==> src/rtl/hm_pkg.sv <==
// Shared types and constants for the Hamming(7,4) serial receiver.
// HM_RX_SECDED_EN widens the frame to 8 bits (extra overall-parity bit).
package hm_pkg;

  typedef enum logic [1:0] {
    IDLE  = 2'd0,
    DATA  = 2'd1,
    STOP  = 2'd2,
    BREAK = 2'd3
  } rx_state_t;

`ifdef HM_RX_SECDED_EN
  localparam int CW_LEN = 8;
`else
  localparam int CW_LEN = 7;
`endif
  localparam int INFO_LEN = 4;
  localparam int HAM_LEN  = 7;
  localparam int SYN_W    = 3;

  // A nonzero syndrome S points at codeword bit S-1.
  localparam int SYN_IDX_OFFSET = 1;

  // Systematic bit positions inside r0..r6.
  localparam int D0_IDX = 2;
  localparam int D1_IDX = 4;
  localparam int D2_IDX = 5;
  localparam int D3_IDX = 6;

  function automatic logic [HAM_LEN-1:0] syn_flip_mask(input logic [SYN_W-1:0] syn);
    if (syn == '0) begin
      syn_flip_mask = '0;
    end else begin
      syn_flip_mask = HAM_LEN'(1) << (syn - SYN_W'(SYN_IDX_OFFSET));
    end
  endfunction

endpackage

==> src/rtl/hm_syndrome_corr.sv <==
// Combinational Hamming(7,4) syndrome decode and single-bit correction.
// With an 8-bit codeword the top bit is overall parity (SECDED).
module hm_syndrome_corr
  import hm_pkg::*;
#(
  parameter int CW_BITS = CW_LEN
) (
  input  logic [CW_BITS-1:0]  cw,
  output logic [INFO_LEN-1:0] data,
  output logic                corrected,
  output logic                uncorrectable
);

  logic [SYN_W-1:0]   syn;
  logic [HAM_LEN-1:0] ham;
  logic [HAM_LEN-1:0] fixed;
  logic               par;

  always_comb begin
    ham = cw[HAM_LEN-1:0];
    syn = {ham[3] ^ ham[4] ^ ham[5] ^ ham[6],
           ham[1] ^ ham[2] ^ ham[5] ^ ham[6],
           ham[0] ^ ham[2] ^ ham[4] ^ ham[6]};
    par           = ^cw;
    fixed         = ham;
    corrected     = 1'b0;
    uncorrectable = 1'b0;
    if (CW_BITS > HAM_LEN) begin
      if (syn != '0 && par) begin
        fixed     = ham ^ syn_flip_mask(syn);
        corrected = 1'b1;
      end else if (syn == '0 && par) begin
        // Only the parity bit itself was hit; the payload is intact.
        corrected = 1'b1;
      end else if (syn != '0) begin
        uncorrectable = 1'b1;
      end
    end else if (syn != '0) begin
      fixed     = ham ^ syn_flip_mask(syn);
      corrected = 1'b1;
    end
    data = {fixed[D3_IDX], fixed[D2_IDX], fixed[D1_IDX], fixed[D0_IDX]};
  end

endmodule

==> src/rtl/hm_serial_rx.sv <==
// Bit-serial Hamming(7,4) receiver: start/codeword/stop framing, correction,
// valid/ready output. Define HM_RX_SECDED_EN for 8-bit SECDED frames.
module hm_serial_rx
  import hm_pkg::*;
#(
  parameter logic IDLE_LVL = 1'b1,
  parameter int   CW_BITS  = CW_LEN
) (
  input  logic                clk,
  input  logic                rst,
  input  logic                sample_en,
  input  logic                rx_line,
  output logic [INFO_LEN-1:0] out_data,
  output logic                out_valid,
  input  logic                out_ready,
  output logic                out_corrected,
  output logic                frame_err,
  output logic                overflow
`ifdef HM_RX_SECDED_EN
  ,
  output logic                out_uncorrectable
`endif
);

  localparam logic [3:0] LAST_BIT = 4'(CW_BITS - 1);

  rx_state_t           state;
  logic [CW_BITS-1:0]  shreg;
  logic [3:0]          cnt;

  logic [INFO_LEN-1:0] dec_data;
  logic                dec_corr;
  logic                dec_uncorr;

  hm_syndrome_corr #(
    .CW_BITS(CW_BITS)
  ) u_corr (
    .cw           (shreg),
    .data         (dec_data),
    .corrected    (dec_corr),
    .uncorrectable(dec_uncorr)
  );

  always_ff @(posedge clk) begin
    if (rst) begin
      state         <= IDLE;
      shreg         <= '0;
      cnt           <= '0;
      out_data      <= '0;
      out_valid     <= 1'b0;
      out_corrected <= 1'b0;
      frame_err     <= 1'b0;
      overflow      <= 1'b0;
`ifdef HM_RX_SECDED_EN
      out_uncorrectable <= 1'b0;
`endif
    end else begin
      frame_err <= 1'b0;
      overflow  <= 1'b0;
      if (out_valid && out_ready) begin
        out_valid <= 1'b0;
      end
      if (sample_en) begin
        case (state)
          IDLE: begin
            if (rx_line != IDLE_LVL) begin
              state <= DATA;
              cnt   <= '0;
            end
          end
          DATA: begin
            // r0 arrives first and ends up in bit 0 after the last shift.
            shreg <= {rx_line, shreg[CW_BITS-1:1]};
            if (cnt == LAST_BIT) begin
              state <= STOP;
            end else begin
              cnt <= cnt + 4'd1;
            end
          end
          STOP: begin
            if (rx_line == IDLE_LVL) begin
              state <= IDLE;
              // A same-cycle accept frees the slot, so the new word may load.
              if (!out_valid || out_ready) begin
                out_data      <= dec_data;
                out_corrected <= dec_corr & ~dec_uncorr;
                out_valid     <= 1'b1;
`ifdef HM_RX_SECDED_EN
                out_uncorrectable <= dec_uncorr;
`endif
              end else begin
                overflow <= 1'b1;
              end
            end else begin
              frame_err <= 1'b1;
              state     <= BREAK;
            end
          end
          BREAK: begin
            if (rx_line == IDLE_LVL) begin
              state <= IDLE;
            end
          end
          default: state <= IDLE;
        endcase
      end
    end
  end

endmodule

==> config.mk <==
export PLATFORM = ihp-sg13g2
export DESIGN_NAME = hm_serial_rx
export DESIGN_NICKNAME = d
export VERILOG_FILES = /design/src/rtl/hm_pkg.sv /design/src/rtl/hm_syndrome_corr.sv /design/src/rtl/hm_serial_rx.sv
export SDC_FILE = /design/constraint.sdc
export NUM_CORES = 1
export LEC_CHECK = 0
export ABC_AREA = 0
export ABC_CLOCK_PERIOD_IN_PS = 1600
export BUFFER_PORTS_ARGS = -buffer_cell sg13g2_buf_4
export CORE_MARGIN = 24
export CORE_UTILIZATION = 50
export CTS_CLUSTER_SIZE = 8
export DETAILED_ROUTE_END_ITERATION = 6
export PLACE_DENSITY = 0.75
export SYNTH_ARGS = -nofsm -noshare
export SYNTH_HDL_FRONTEND = slang
export SYNTH_HIERARCHICAL = 1
export SYNTH_SLANG_ARGS = --single-unit
==> constraint.sdc <==
create_clock -name clk -period 1.6 [get_ports clk]
set_input_delay 0 -clock clk [delete_from_list [all_inputs] [get_ports clk]]
set_output_delay 0 -clock clk [all_outputs]
set_load 0.02 [all_outputs]
==> ihp-sg13g2_excerpts/config.mk <==
# From ihp-sg13g2/config.mk (excerpt)
# A value set with ?= is a default, which the design's own settings replace.
export DONT_USE_CELLS += \
sg13g2_lgcp_1 \
sg13g2_sighold \
sg13g2_slgcp_1 \
sg13g2_dfrbp_2
export IO_PLACER_V ?= Metal2
export IO_PLACER_H ?= Metal3
export MIN_ROUTING_LAYER    ?= Metal2
export MAX_ROUTING_LAYER    ?= Metal5
==> ihp-sg13g2_excerpts/tech.lef <==
# From ihp-sg13g2/lef/sg13g2_tech.lef (excerpt)
LAYER Metal2
  TYPE ROUTING ;
  DIRECTION VERTICAL ;
  PITCH 0.48 ;
  WIDTH 0.20 ;
END Metal2
LAYER Metal3
  TYPE ROUTING ;
  DIRECTION HORIZONTAL ;
  PITCH 0.42 ;
  WIDTH 0.20 ;
END Metal3
LAYER Metal4
  TYPE ROUTING ;
  DIRECTION VERTICAL ;
  PITCH 0.48 ;
  WIDTH 0.20 ;
END Metal4
LAYER Metal5
  TYPE ROUTING ;
  DIRECTION HORIZONTAL ;
  PITCH 0.42 ;
  WIDTH 0.20 ;
END Metal5
# From ihp-sg13g2/lef/sg13g2_stdcell.lef (excerpt)
SITE CoreSite
  CLASS CORE ;
  SIZE 0.48 BY 3.78 ;
END CoreSite
==> ihp-sg13g2_excerpts/setRC.tcl <==
# From ihp-sg13g2/setRC.tcl (excerpt)
# kohm/um and pF/um, for estimates until the routed wires are extracted.
set_layer_rc -layer Metal2 -resistance 2.53519E-03 -capacitance 1.69121E-04
set_layer_rc -layer Metal3 -resistance 1.54329E-03 -capacitance 1.82832E-04
set_layer_rc -layer Metal4 -resistance 6.31424E-04 -capacitance 1.66454E-04
set_layer_rc -layer Metal5 -resistance 6.84051E-04 -capacitance 8.57431E-05
set_wire_rc -signal -resistance 2.07259E-03 -capacitance 1.73072E-04
set_wire_rc -clock -resistance 2.48603E-03 -capacitance 1.44812E-04
==> ihp-sg13g2_excerpts/cells.lib <==
/* Excerpt of the cell library that the flow read, with its values unchanged. It holds, for a
   selection of cell families, the type with the most total area after synthesis of run 1. It also
   covers part of the worst setup path after synthesis of run 1. Delay tables are given for some
   arcs of that path, cut to the rows and columns near its slews and loads. Of an arc's conditions,
   only those that set its delay on the path are kept. Other cells, attributes and tables are
   omitted. */
/* ihp-sg13g2/lib/sg13g2_stdcell_typ_1p20V_25C.lib */
library (sg13g2_stdcell_typ_1p20V_25C) {
  delay_model : table_lookup;
  capacitive_load_unit (1,pf);
  leakage_power_unit : "1pW";
  time_unit : "1ns";
  voltage_unit : "1V";
  input_threshold_pct_fall : 50;
  input_threshold_pct_rise : 50;
  nom_temperature : 25;
  nom_voltage : 1.2;
  output_threshold_pct_fall : 50;
  output_threshold_pct_rise : 50;
  slew_lower_threshold_pct_fall : 20;
  slew_lower_threshold_pct_rise : 20;
  slew_upper_threshold_pct_fall : 80;
  slew_upper_threshold_pct_rise : 80;
  operating_conditions (sg13g2_stdcell_typ_1p20V_25C) {
    process : 1;
    temperature : 25;
    voltage : 1.2;
  }
  lu_table_template (TIMING_DELAY_7x7ds1) {
    variable_1 : input_net_transition;
    variable_2 : total_output_net_capacitance;
  }
  cell (sg13g2_a21oi_1) {
    area : 9.072;
    cell_leakage_power : 114.477;
    pin (Y) {
      direction : "output";
      function : "!((A1*A2)+B1)";
    }
    pin (A1) {
      direction : "input";
      capacitance : 0.00301392;
    }
    pin (A2) {
      direction : "input";
      capacitance : 0.00304949;
    }
    pin (B1) {
      direction : "input";
      capacitance : 0.00287829;
    }
  }
  cell (sg13g2_a221oi_1) {
    area : 14.5152;
    pin (Y) {
      direction : "output";
      function : "!((A1*A2)+(B1*B2)+C1)";
      timing () {
        related_pin : "A2";
        timing_sense : negative_unate;
        timing_type : combinational;
        when : "(A1 * B1 * !B2 * !C1)";
        cell_rise (TIMING_DELAY_7x7ds1) {
          index_1 ("0.0966, 0.174, 0.3294");
          index_2 ("0.001, 0.0234");
          values ( \
            "0.148888, 0.349803", \
            "0.16945, 0.373222", \
            "0.200227, 0.415539" \
          );
        }
      }
    }
    pin (A1) {
      direction : "input";
      capacitance : 0.00296655;
    }
    pin (A2) {
      direction : "input";
      capacitance : 0.00300247;
    }
    pin (B1) {
      direction : "input";
      capacitance : 0.00292453;
    }
    pin (B2) {
      direction : "input";
      capacitance : 0.00302059;
    }
    pin (C1) {
      direction : "input";
      capacitance : 0.0028559;
    }
  }
  cell (sg13g2_dfrbpq_1) {
    area : 48.9888;
    cell_leakage_power : 510.516;
    pin (Q) {
      direction : "output";
      function : "IQ";
      timing () {
        related_pin : "CLK";
        timing_sense : non_unate;
        timing_type : rising_edge;
        cell_rise (TIMING_DELAY_7x7ds1) {
          index_1 ("0.0186, 0.0966, 0.174");
          index_2 ("0.0234, 0.039, 0.0648");
          values ( \
            "0.221556, 0.264872, 0.336742", \
            "0.259702, 0.303134, 0.374646", \
            "0.28525, 0.328671, 0.400172" \
          );
        }
      }
    }
    pin (CLK) {
      direction : "input";
      capacitance : 0.00276968;
    }
    pin (D) {
      direction : "input";
      capacitance : 0.00141962;
    }
    pin (RESET_B) {
      direction : "input";
      capacitance : 0.00508666;
    }
    ff (IQ,IQN) {
      clear : "RESET_B'";
      clocked_on : "CLK";
      next_state : "D";
    }
  }
  cell (sg13g2_mux2_1) {
    area : 18.144;
    cell_leakage_power : 246.339;
    pin (X) {
      direction : "output";
      function : "(!S*A0)+(S*A1)";
    }
    pin (A0) {
      direction : "input";
      capacitance : 0.00278055;
    }
    pin (A1) {
      direction : "input";
      capacitance : 0.00288461;
    }
    pin (S) {
      direction : "input";
      capacitance : 0.00505031;
    }
  }
  cell (sg13g2_nand2_1) {
    area : 7.2576;
    cell_leakage_power : 81.2456;
    pin (Y) {
      direction : "output";
      function : "!(A*B)";
    }
    pin (A) {
      direction : "input";
      capacitance : 0.00288593;
    }
    pin (B) {
      direction : "input";
      capacitance : 0.00297812;
    }
  }
  cell (sg13g2_nand3_1) {
    area : 9.072;
    pin (Y) {
      direction : "output";
      function : "!(A*B*C)";
      timing () {
        related_pin : "C";
        timing_sense : negative_unate;
        timing_type : combinational;
        cell_fall (TIMING_DELAY_7x7ds1) {
          index_1 ("0.0966, 0.174");
          index_2 ("0.001, 0.0234");
          values ( \
            "0.0828929, 0.223763", \
            "0.099889, 0.250183" \
          );
        }
      }
    }
    pin (A) {
      direction : "input";
      capacitance : 0.00287977;
    }
    pin (B) {
      direction : "input";
      capacitance : 0.00300949;
    }
    pin (C) {
      direction : "input";
      capacitance : 0.00297917;
    }
  }
  cell (sg13g2_nor2b_1) {
    area : 9.072;
    pin (Y) {
      direction : "output";
      function : "!(A+!B_N)";
      timing () {
        related_pin : "B_N";
        timing_sense : positive_unate;
        timing_type : combinational;
        cell_fall (TIMING_DELAY_7x7ds1) {
          index_1 ("0.0186, 0.0966, 0.174");
          index_2 ("0.001, 0.0234");
          values ( \
            "0.0589287, 0.112919", \
            "0.0923238, 0.147495", \
            "0.113054, 0.169206" \
          );
        }
      }
    }
    pin (A) {
      direction : "input";
      capacitance : 0.00292348;
    }
    pin (B_N) {
      direction : "input";
      capacitance : 0.00226593;
    }
  }
  cell (sg13g2_xnor2_1) {
    area : 14.5152;
    cell_leakage_power : 194.767;
    pin (Y) {
      direction : "output";
      function : "!(A^B)";
      timing () {
        related_pin : "A";
        timing_sense : non_unate;
        timing_type : combinational;
        cell_rise (TIMING_DELAY_7x7ds1) {
          index_1 ("0.0966, 0.174");
          index_2 ("0.001, 0.0234");
          values ( \
            "0.0819378, 0.218583", \
            "0.0990472, 0.246367" \
          );
        }
      }
    }
    pin (A) {
      direction : "input";
      capacitance : 0.00562179;
    }
    pin (B) {
      direction : "input";
      capacitance : 0.00508831;
    }
  }
}
* Use of the excerpt's cells after synthesis of run 1
** Cells by type
- dfrbpq_1 :: number 21, total area 1028.8 µm²
- nand2_1 :: number 23, total area 166.9 µm²
- a21oi_1 :: number 15, total area 136.1 µm²
- xnor2_1 :: number 8, total area 116.1 µm²
- mux2_1 :: number 5, total area 90.7 µm²
- nand3_1 :: number 7, total area 63.5 µm²
- nor2b_1 :: number 7, total area 63.5 µm²
- a221oi_1 :: number 1, total area 14.5 µm²
- other types (20) :: number 52, total area 517.0 µm²
- total :: number 139, total area 2197.1 µm²

* Cell delays on the worst setup path before layout of run 1
OpenSTA, ideal clock, no wires.
** Start of the path
- Kind :: register to register
- Clock arrival at the launching flip-flop :: 0.0000 ns
** Arc by arc
- dfrbpq_1 :: pins CLK -> Q, edges rise -> rise, input transition 0.0000 ns, fanout 8, load 0.0311 pF, cell delay 0.2340 ns, arrival at the output 0.2340 ns
- xnor2_1 :: pins A -> Y, edges rise -> rise, input transition 0.1341 ns, fanout 3, load 0.0166 pF, cell delay 0.1889 ns, arrival at the output 0.4228 ns
- xnor2_1 :: pins A -> Y, edges rise -> fall, input transition 0.1709 ns, fanout 4, load 0.0114 pF, cell delay 0.1489 ns, arrival at the output 0.5717 ns
- a221oi_1 :: pins A2 -> Y, edges fall -> rise, input transition 0.0986 ns, fanout 1, load 0.0031 pF, cell delay 0.1683 ns, arrival at the output 0.7400 ns
- nand3_1 :: pins C -> Y, edges rise -> fall, input transition 0.1104 ns, fanout 1, load 0.0027 pF, cell delay 0.0970 ns, arrival at the output 0.8370 ns
- mux2_1 :: pins A0 -> X, edges fall -> fall, input transition 0.0542 ns, fanout 1, load 0.0022 pF, cell delay 0.1157 ns, arrival at the output 0.9527 ns
- nor2b_1 :: pins B_N -> Y, edges fall -> fall, input transition 0.0344 ns, fanout 1, load 0.0014 pF, cell delay 0.0667 ns, arrival at the output 1.0194 ns
** End of the path
- Arrival time :: 1.0194 ns
- Required time :: 1.4777 ns
- Path slack :: 0.4583 ns

==> flow_metrics.py, run 1 <==
metrics = {
    "status": {
        "run_status": "finished clean",
    },
    "synthesis": {
        "synthMuxAreaShare_pct": 4.129,
        "synth.top_cell.area_share_pct": 46.82,
        "synth_cell_types": 28,
        "yosys.area_share.simple_pct": 25.60,
        "syn_inst": 139,
        "synth_comb_area_leader": "simple AND/OR/NAND/NOR gates",
        "synth_compound_area_share_pct": 12.05,
        "post_synth_xor_area_fraction_pct": 7.928,
        "netlist.top_cell.by_area": "sg13g2_dfrbpq_1",
        "syn-cell-area_um2": 2197,
        "sequential_share_of_the_synthesized_area_pct": 46.82,
        "ys_seq_elements": 21,
        "synth_area_leaders": "sg13g2_dfrbpq_1, sg13g2_nand2_1, sg13g2_a21oi_1, sg13g2_xnor2_1, sg13g2_mux2_1",
        "synth_area_per_cell_um2": 15.81,
        "ys_warn_count": 4,
        "synth_top_flop_cell": "sg13g2_dfrbpq_1",
    },
    "cts": {
        "cts_max_path_buffers": 2,
        "clockRootBuffer": "sg13g2_buf_2",
        "cts_htree_levels": 2,
        "numCtsBuffers": 5,
        "clk-insertion-delay-late_ps": 210,
        "cts.sinks": 21,
        "cts_tree": "done",
        "postCtsSetupRepairBufs": 0,
        "clk_pin_slew_worst_paths_ps": 70,
    },
    "setup_path": {
        "worstSetupEndpoint": "out_data[1]$_SDFFE_PP0P_",
        "worst_r2r_endpoint": "out_data[1]$_SDFFE_PP0P_",
        "crit-reg2reg-launch": "shreg[4]$_SDFFE_PP0P_",
        "critPathKind": "flip-flop to flip-flop",
        "cp_data_required_time_ps": 1700,
        "cp_data_arrival_time_ps": 1410,
        "timing.critical_path.from_type": "flip-flop",
        "worst-path-max-fanout": 8,
        "timing.critical_path.from": "shreg[4]$_SDFFE_PP0P_",
        "setup.reg_to_reg.worst_slack_ps": 290,
        "r2r_cells": 6,
        "timing.critical_path.to_type": "flip-flop",
    },
    "floorplanning": {
        "n_tap_cell": 0,
        "die_area_um2": 13060,
        "fp-row-count": 16,
        "initial_utilization_pct": 54.85,
        "die_w_um": 114.3,
        "ios": 13,
        "die_height_um": 114.3,
        "coreArea_um2": 4006,
    },
    "timing": {
        "post-route-worst-setup-slack_ps": 290.9,
        "slew-limit-headroom_pct": 83.51,
        "drv_fanout": 0,
        "rsz_0062_raised_after_global_routing": "false",
        "setup_viol": 0,
        "tightestPinTransition_ps": 413.5,
        "timing_max_transition_violations_final": 0,
        "period_needed_ps": 1309,
        "clock-skew-final_ps": 12.98,
        "final_count_of_hold_timing_violations": 0,
        "min_period_over_period_pct": 81.82,
        "final.setup.tns_ps": 0,
        "fmaxAchievable_ghz": 0.7639,
    },
    "placement": {
        "place_ws_ps": 339.6,
        "place_congestion": 0.4547,
        "buffer_ports.inserted": 12,
        "hpwlAfterDp_um": 2793,
    },
    "min_path": {
        "worst_hold_path_type": "primary input to flip-flop",
    },
    "detailed_routing": {
        "drt_first_pass_iters": 4,
        "avgRoutedWirePerCell_um": 20.19,
        "route.layer.metal2.wl_um": 2184,
        "detail_route.vias_per_cell": 5.735,
        "initial_drt_markers": 102,
        "post-route-drc-count": 0,
        "topRoutingLayerUsed": "Metal4",
        "detail-route-antenna-nets": 0,
        "routed-wl-metal3_um": 1373,
        "wl_metal4_um": 96,
        "via_count": 1038,
        "final_routed_wirelength_across_all_metal_layers_um": 3654,
    },
    "global_route": {
        "pin_count_of_the_biggest_net_entering_global_routing": 9,
        "grt_pass1_wl_um": 5904,
        "antenna_found_initial": 0,
        "grt_usage_pct": 4.284,
        "grt_overflow": 0,
        "number_of_global_route_vias_before_repair": 954,
    },
    "layout": {
        "insertedDiodeCount": 0,
        "drive_above_1_share_pct": 10.50,
        "area.growth.synth_to_final_pct": 18.41,
        "num-fill-cells": 205,
        "layout.nets": 185,
    },
    "power_and_ir_drop": {
        "leakage_power_of_the_design_nw": 100.2,
        "cellPowerDensity_nw_per_um2": 378.6,
        "ir_worst_vdd_mv": 1.859,
    },
    "flow_run": {
        "maxCapViolations": 0,
    },
}
==> repair_timing <==
item,CTS,global route
endpoints found under the hold margin,9,0
resized for setup,0,0
hold buffers,2,0
==> cell families (layout without fill, tap and decap cells) <==
group           after synthesis  after routing
flops                        21             21
simple gates                 64             64
buf+inv                       8             30
xor+xnor                     12             12
compound gates               27             27
mux                           5              5
other cells                   2             22
==> metal layers <==
metal   GRT usage, %  vias to the layer above
Metal1             -                      554
Metal2         12.03                      454
Metal3         5.869                       30
Metal4             0                        0
Metal5             0                        -
==> placed cells by master (no fill, tap or decap), types with 2 or more instances in the layout <==
cell type / n
sg13g2_and2_1: 2
sg13g2_nand2_1: 23
sg13g2_nand4_1: 2
sg13g2_or3_1: 3
sg13g2_buf_4: 12
sg13g2_a22oi_1: 4
sg13g2_dlygate4sd3_1: 2
sg13g2_nor2b_1: 7
sg13g2_nor3_1: 7
sg13g2_nand3_1: 7
sg13g2_a21oi_1: 15
sg13g2_a21o_1: 2
sg13g2_nand2b_1: 5
sg13g2_o21ai_1: 5
sg13g2_xor2_1: 4
sg13g2_inv_1: 6
sg13g2_tiehi: 21
sg13g2_xnor2_1: 8
sg13g2_buf_2: 5
sg13g2_mux2_1: 5
sg13g2_nor4_1: 2
sg13g2_dfrbpq_1: 21
sg13g2_buf_1: 5
sg13g2_nor2_1: 3
==> how the worst min path moves through the flow <==
stage                     startpoint                   end  slack [ps]  cells after the start
after floorplan              rx_line  frame_err$_SDFF_PP0_          60                      1
after global placement           rst   cnt[0]$_SDFFE_PP0P_         150                      2
after detailed placement         rst   cnt[3]$_SDFFE_PP0P_         150                      2
after CTS                  out_ready   overflow$_SDFF_PP0_          20                      3
after global routing       out_ready   overflow$_SDFF_PP0_           9                      3
final                      out_ready   overflow$_SDFF_PP0_          20                      3
==> report_power, final <==
group / internal (mW) / total (mW) / switching (mW)
sequential: 0.713 / 0.722 / 0.00899
clock: 0.0682 / 0.192 / 0.124
combinational: 0.0289 / 0.0707 / 0.0418
==> worst max-delay path, cell delays in order, from the launching register on <==
cell and delay, ps:
sg13g2_dfrbpq_1 300, sg13g2_xnor2_1 230, sg13g2_xnor2_1 190, sg13g2_a221oi_1 190, sg13g2_nand3_1 100, sg13g2_mux2_1 120
sg13g2_nor2b_1 70
==> final cells by class <==
cell class | count | area [um^2] | share of cell area (%)
repair buffers | 19 | 243.1 | 9.345
clock inverters | 3 | 16.33 | 0.6276
multi-input cells | 108 | 1092 | 41.98
clock buffers | 5 | 45.36 | 1.743
flip-flops and latches | 21 | 1029 | 39.54
tie cells | 22 | 159.7 | 6.137
inverters | 3 | 16.33 | 0.6276
==> cells in the mapped netlist (2+ instances only) <==
cell and instances:
sg13g2_nor2_1 3, sg13g2_nand4_1 2, sg13g2_a22oi_1 4, sg13g2_nand2_1 23, sg13g2_nand2b_1 5, sg13g2_mux2_1 5
sg13g2_a21o_1 2, sg13g2_dfrbpq_1 21, sg13g2_nand3_1 7, sg13g2_and2_1 2, sg13g2_or3_1 3, sg13g2_inv_1 3
sg13g2_nor2b_1 7, sg13g2_o21ai_1 5, sg13g2_xor2_1 4, sg13g2_nor4_1 2, sg13g2_nor3_1 7, sg13g2_buf_1 3
sg13g2_xnor2_1 8, sg13g2_a21oi_1 15
==> through the flow <==
stage	area (um^2)	hold WS [ps]	power, mW	utilization (%)	instances
4_1_cts	2602	20.43	0.9907	64.95	181
3_3_place_gp	2508	150.2	0.8003	62.59	171
5_1_grt	2602	8.975	1.020	64.95	181
3_5_place_dp	2508	150.9	0.8030	62.59	171
6_report	2602	20.94	0.9850	64.95	181
2_1_floorplan	2342	58.68	0.7830	-	159
==> flip-flops by register name, indices dropped and copies added, names as in the netlist <==
name and flops:
out_corrected 1, overflow 1, out_data 4, out_valid 1
cnt 4, frame_err 1, state 2, shreg 7
(Power assumes the default switching activity.)
==> run 2, diff against run 1 <==
--- a/config.mk
+++ b/config.mk
@@ -6,7 +6,7 @@
 export NUM_CORES = 1
 export LEC_CHECK = 0
 export ABC_AREA = 0
-export ABC_CLOCK_PERIOD_IN_PS = 1600
+export ABC_CLOCK_PERIOD_IN_PS = 1400
 export BUFFER_PORTS_ARGS = -buffer_cell sg13g2_buf_4
 export CORE_MARGIN = 24
 export CORE_UTILIZATION = 50
==> constraint.sdc (replaced) <==
create_clock -name clk -period 1.4 [get_ports clk]
set_input_delay 0 -clock clk [delete_from_list [all_inputs] [get_ports clk]]
set_output_delay 0 -clock clk [all_outputs]
set_load 0.02 [all_outputs]
==> run 2 against run 1 <==
Die area unchanged. Clock power up 9.9%. Via count up 0.58%. Core utilization up 0.36 points. Sequential power is 14% higher. Hold slack gained 13 ps. Final cell count up 1.1%. Critical path depth unchanged. Non-clock buffer count increased by 2. Register-to-register slack worse by 180 ps. Clock skew fell by 0.79 ps. Critical path type unchanged. Highest routed layer unchanged.
==> flow_metrics.py, run 2 (synthesized netlist as in run 1, its figures left out) <==
metrics = {
    "floorplanning": {
        "fp-row-count": 16,
        "n_tap_cell": 0,
        "initial_utilization_pct": 54.85,
        "coreArea_um2": 4006,
        "die_height_um": 114.3,
        "die_area_um2": 13060,
        "ios": 13,
        "die_w_um": 114.3,
    },
    "layout": {
        "finish.cell_count_without_fillers": 183,
        "area.growth.synth_to_final_pct": 19.07,
        "mostFrequentLayoutCells": "sg13g2_nand2_1, sg13g2_dfrbpq_1, sg13g2_tiehi",
        "num-fill-cells": 199,
        "largest-register": "shreg",
        "most_common_cell_after_layout_fill_and_taps_aside": "sg13g2_nand2_1",
        "biggestRegsByFlops": "shreg x7, cnt x4, out_data x4",
        "layout.nets": 187,
        "drive_above_1_share_pct": 10.38,
        "postLayoutCoreUtil_pct": 65.31,
        "post-route-cell-area_um2": 2616,
        "largest_register_ffs": 7,
        "insertedDiodeCount": 0,
    },
    "global_route": {
        "number_of_global_route_vias_before_repair": 1011,
        "grt_overflow": 0,
        "antenna_found_initial": 0,
        "grt_usage_pct": 4.130,
        "grt_pass1_wl_um": 5968,
        "pin_count_of_the_biggest_net_entering_global_routing": 9,
    },
    "min_path": {
        "holdCritStartpoint": "out_ready",
        "hold_depth": 3,
        "worst_hold_path.endpoint": "overflow$_SDFF_PP0_",
        "worst_hold_path_type": "primary input to flip-flop",
    },
    "setup_path": {
        "timing.critical_path.from_type": "flip-flop",
        "timing.critical_path.to_type": "flip-flop",
        "setup.reg_to_reg.worst_slack_ps": 110,
        "worst_r2r_endpoint": "out_data[0]$_SDFFE_PP0P_",
        "cp_data_required_time_ps": 1480,
        "critical-path-top-delay-family": "XOR/XNOR gates",
        "worst-path-max-fanout": 8,
        "crit_slowest_cell": "sg13g2_xor2_1",
        "worst-path-stages": 6,
        "critPathKind": "flip-flop to flip-flop",
        "cp_data_arrival_time_ps": 1360,
        "cpPeakStageDelay_ps": 300,
        "cp.buffers_inverters": 0,
        "crit_chain": "xor2_1, nor3_1, o21ai_1, xnor2_1, mux2_1, nor2b_1",
        "r2r_cells": 6,
        "crit-reg2reg-launch": "shreg[4]$_SDFFE_PP0P_",
    },
    "timing": {
        "slew-limit-headroom_pct": 89.04,
        "final.setup.tns_ps": 0,
        "timing_max_transition_violations_final": 0,
        "final_count_of_hold_timing_violations": 0,
        "tightestPinTransition_ps": 274.9,
        "setup_viol": 0,
        "whs_ps": 33.51,
        "fmaxAchievable_ghz": 0.7776,
        "period_needed_ps": 1286,
        "drv_fanout": 0,
        "min_period_over_period_pct": 91.86,
        "clock-skew-final_ps": 12.18,
        "post-route-worst-setup-slack_ps": 114.0,
    },
    "cts": {
        "ctsResizeCount": 0,
        "cts_htree_levels": 2,
        "cts_max_path_buffers": 2,
        "clockRootBuffer": "sg13g2_buf_2",
        "clk_pin_slew_worst_paths_ps": 70,
        "clk-insertion-delay-late_ps": 200,
        "numCtsBuffers": 5,
        "cts.sinks": 21,
        "cts_tree": "done",
    },
    "power_and_ir_drop": {
        "pwr-share-seq_pct": 73.8,
        "cellPowerDensity_nw_per_um2": 427.6,
        "intPower_uw": 927.6,
        "power_frac_clock_pct": 18.9,
        "power.switching_uw": 191.1,
        "ir_worst_vdd_mv": 5.442,
        "netSwitchingFraction_pct": 17.08,
        "leakage_power_of_the_design_nw": 99.68,
        "power.total_mw": 1.119,
        "pwr-share-comb_pct": 7.3,
    },
    "detailed_routing": {
        "drt_first_pass_iters": 4,
        "initial_drt_markers": 74,
        "final_routed_wirelength_across_all_metal_layers_um": 3567,
        "detail-route-antenna-nets": 0,
        "wl_metal4_um": 96,
        "via_count": 1044,
        "detail_route.vias_per_cell": 5.705,
        "post-route-drc-count": 0,
        "routed-wl-metal3_um": 1380,
        "avgRoutedWirePerCell_um": 19.49,
        "route.layer.metal2.wl_um": 2090,
    },
    "status": {
        "run_status": "finished clean",
    },
    "placement": {
        "buffer_ports.inserted": 12,
        "place_congestion": 0.4504,
        "hpwlAfterDp_um": 2693,
        "dpl.cell_count": 171,
        "place_ws_ps": 146.9,
        "placed_area_um2": 2508,
    },
    "flow_run": {
        "maxCapViolations": 0,
    },
}
==> run 2: changes by cell type in the layout (fill, tap and decap cells not counted), sizes merged <==
cell	change
buf	+2
==> run 2: layer usage <==
layer	track usage [%]	part of all wire (%)	vias up
Metal3	5.642	39	32
Metal2	11.54	59	454
Metal5	0	0	-
Metal4	0.07424	2.7	0
Metal1	-	-	558
==> run 2: what timing repair did <==
action                                  4_1_cts  5_1_grt
endpoints found under the setup margin        0        1
endpoints found under the hold margin         3        0
hold buffers                                  2        0
setup buffers                                 0        2
==> run 2: how the worst max path moves through the flow <==
| stage | from | end | slack [ps] |
|---|---|---|---|
| after global routing | shreg[4]$_SDFFE_PP0P_ | out_data[0]$_SDFFE_PP0P_ | -4 |
| final | shreg[4]$_SDFFE_PP0P_ | out_data[0]$_SDFFE_PP0P_ | 110 |
| after global placement | shreg[4]$_SDFFE_PP0P_ | out_data[1]$_SDFFE_PP0P_ | 200 |
| after floorplan | shreg[4]$_SDFFE_PP0P_ | out_data[1]$_SDFFE_PP0P_ | 260 |
| after CTS | shreg[4]$_SDFFE_PP0P_ | out_data[0]$_SDFFE_PP0P_ | 120 |
| after detailed placement | shreg[4]$_SDFFE_PP0P_ | out_data[0]$_SDFFE_PP0P_ | 150 |
==> run 2: area by class of cell <==
type                       count  area, um^2  share of cell area [%]
tie                           22       159.7                   6.103
clock inverter                 3       16.33                  0.6241
timing repair buffer          21       257.6                   9.847
inverter                       3       16.33                  0.6241
multi-input combinational    108        1092                   41.75
sequential                    21        1029                   39.32
clock buffer                   5       45.36                   1.734
==> run 2: power by group through the flow <==
stage / clock network (mW) / registers (mW) / logic, mW
after floorplan: 0 / 0.839 / 0.0563
after global placement: 0 / 0.841 / 0.0739
after detailed placement: 0 / 0.842 / 0.0755
after CTS: 0.222 / 0.825 / 0.0793
after global routing: 0.245 / 0.824 / 0.0915
final: 0.211 / 0.826 / 0.0818
==> run 2: worst reg2reg max path, delay by kind of cell, from the launching register on <==
kind / cells / stage delay (ps)
AO/OA/AOI/OAI: 1 / 140
XOR/XNOR: 2 / 420
flip-flops: 1 / 290
multiplexers: 1 / 110
AND/OR/NAND/NOR: 2 / 210
==> run 3, diff against run 2 <==
==> constraint.sdc (replaced) <==
create_clock -name clk -period 1.4 [get_ports clk]
set_input_delay 0.21 -clock clk [delete_from_list [all_inputs] [get_ports clk]]
set_output_delay 0.21 -clock clk [all_outputs]
set_load 0.02 [all_outputs]
==> run 3 against run 2 <==
Power is 0.15% lower. Clock power is essentially flat. Die area stayed put. Design area shrank 1.8%. Global-route usage about the same. Count of clock-buffer cells in the layout unchanged. Hold slack gained 100 ps. Largest cell class unchanged. Combinational power fell by 4.5%. Final cell count down 2.2%. First-iteration DRC count up 31%.
==> flow_metrics.py, run 3 (synthesized netlist as in run 1, its figures left out) <==
metrics = {
    "status": {
        "run_status": "finished clean",
    },
    "layout": {
        "most_common_cell_after_layout_fill_and_taps_aside": "sg13g2_nand2_1",
        "area.growth.synth_to_final_pct": 16.93,
        "largest-register": "shreg",
        "mostFrequentLayoutCells": "sg13g2_nand2_1, sg13g2_dfrbpq_1, sg13g2_tiehi",
        "insertedDiodeCount": 0,
        "finish.cell_count_without_fillers": 179,
        "postLayoutCoreUtil_pct": 64.13,
        "largest_register_ffs": 7,
        "biggestRegsByFlops": "shreg x7, cnt x4, out_data x4",
        "drive_above_1_share_pct": 10.61,
        "layout.nets": 183,
    },
    "power_and_ir_drop": {
        "pwr-share-comb_pct": 7.0,
        "power.switching_uw": 193.3,
        "power_frac_clock_pct": 19.1,
        "leakage_power_of_the_design_nw": 99.44,
        "intPower_uw": 923.7,
        "pwr-share-seq_pct": 73.9,
        "ir_worst_vdd_mv": 2.225,
        "netSwitchingFraction_pct": 17.30,
        "cellPowerDensity_nw_per_um2": 434.8,
    },
    "placement": {
        "place_congestion": 0.4423,
        "dpl.cell_count": 171,
        "hpwlAfterDp_um": 2822,
        "buffer_ports.inserted": 12,
        "place_ws_ps": 159.1,
    },
    "setup_path": {
        "worst-path-max-fanout": 8,
        "setup.reg_to_reg.worst_slack_ps": 130,
        "cp_data_arrival_time_ps": 1360,
        "timing.critical_path.from_type": "flip-flop",
        "timing.critical_path.to_type": "flip-flop",
        "critPathKind": "flip-flop to flip-flop",
        "cp_data_required_time_ps": 1490,
    },
    "floorplanning": {
        "fp-row-count": 16,
        "initial_utilization_pct": 54.85,
        "ios": 13,
        "coreArea_um2": 4006,
        "die_height_um": 114.3,
        "die_area_um2": 13060,
        "die_w_um": 114.3,
        "n_tap_cell": 0,
    },
    "detailed_routing": {
        "final_routed_wirelength_across_all_metal_layers_um": 3593,
        "initial_drt_markers": 97,
        "via_count": 1008,
        "routed-wl-metal3_um": 1371,
        "post-route-drc-count": 0,
        "detail_route.vias_per_cell": 5.631,
        "route.layer.metal2.wl_um": 2126,
        "drt_first_pass_iters": 4,
        "wl_metal4_um": 96,
        "detail-route-antenna-nets": 0,
        "avgRoutedWirePerCell_um": 20.07,
    },
    "cts": {
        "cts_max_path_buffers": 2,
        "ctsResizeCount": 0,
        "cts_tree": "done",
        "cts_htree_levels": 2,
        "clk-insertion-delay-late_ps": 210,
        "cts.sinks": 21,
        "postCtsSetupRepairBufs": 0,
        "numCtsBuffers": 5,
        "clockRootBuffer": "sg13g2_buf_2",
        "cts.hold.buffers_added": 0,
        "clk_pin_slew_worst_paths_ps": 80,
    },
    "timing": {
        "setup_viol": 0,
        "whs_ps": 133.9,
        "period_needed_ps": 1270,
        "final.setup.tns_ps": 0,
        "timing_max_transition_violations_final": 0,
        "drv_fanout": 0,
        "tightestPinTransition_ps": 248.2,
        "fmaxAchievable_ghz": 0.7871,
        "post-route-worst-setup-slack_ps": 129.6,
        "final_count_of_hold_timing_violations": 0,
        "clock-skew-final_ps": 12.40,
        "min_period_over_period_pct": 90.75,
        "slew-limit-headroom_pct": 90.10,
        "rsz_0062_raised_after_global_routing": "false",
    },
    "global_route": {
        "grt_overflow": 0,
        "grt_usage_pct": 4.155,
        "antenna_found_initial": 0,
        "grt_pass1_wl_um": 5810,
        "pin_count_of_the_biggest_net_entering_global_routing": 9,
        "number_of_global_route_vias_before_repair": 993,
    },
    "min_path": {
        "worst_hold_path_type": "primary input to flip-flop",
    },
    "flow_run": {
        "maxCapViolations": 0,
    },
}
run 3: changes by cell type in the layout (fill, tap and decap cells not counted):
cell,change
sg13g2_dlygate4sd3_1,-2
sg13g2_buf_1,-2
run 3: final cells by class:
| cell class | count | area [um^2] |
|---|---|---|
| fillers | 213 | 1437 |
| multi-input cells | 108 | 1092 |
| flip-flops and latches | 21 | 1029 |
| repair buffers | 17 | 210.5 |
| tie cells | 22 | 159.7 |
| clock buffers | 5 | 45.36 |
| clock inverters | 3 | 16.33 |
| inverters | 3 | 16.33 |
run 3: power groups by stage:
stage	logic, mW	registers (mW)	clock network (mW)
after floorplan	0.0563	0.839	0
after global placement	0.0741	0.841	0
after detailed placement	0.0762	0.841	0
after CTS	0.0766	0.824	0.224
after global routing	0.0870	0.824	0.249
final	0.0781	0.825	0.214
run 3: worst paths after layout:
check                             startpoint  depth (start not counted)                         end
hold / removal                           rst                          2         cnt[2]$_SDFFE_PP0P_
hold reg to reg   out_corrected$_SDFFE_PP0P_                          2  out_corrected$_SDFFE_PP0P_
setup reg to reg       shreg[4]$_SDFFE_PP0P_                          6    out_data[1]$_SDFFE_PP0P_
setup / recovery       shreg[4]$_SDFFE_PP0P_                          6    out_data[1]$_SDFFE_PP0P_
run 3: through the flow:
step / total power [mW] / cell area (um^2)
after global placement: 0.9147 / 2508
after CTS: 1.125 / 2569
final: 1.117 / 2569
after global routing: 1.159 / 2569
after detailed placement: 0.9174 / 2508
after floorplan: 0.8948 / 2342
run 3: per-layer routing:
| layer | up-vias | share of wire, % | track usage, % |
|---|---|---|---|
| Metal1 | 551 | - | - |
| Metal2 | 431 | 59 | 11.32 |
| Metal3 | 26 | 38 | 5.954 |
| Metal4 | 0 | 2.7 | 0 |
| Metal5 | - | 0 | 0 |
run 3: worst max-delay path: stages (launching register included):
cell	delay, ps
sg13g2_dfrbpq_1	290
sg13g2_xnor2_1	220
sg13g2_xnor2_1	180
sg13g2_a221oi_1	190
sg13g2_nand3_1	100
sg13g2_mux2_1	120
sg13g2_nor2b_1	70
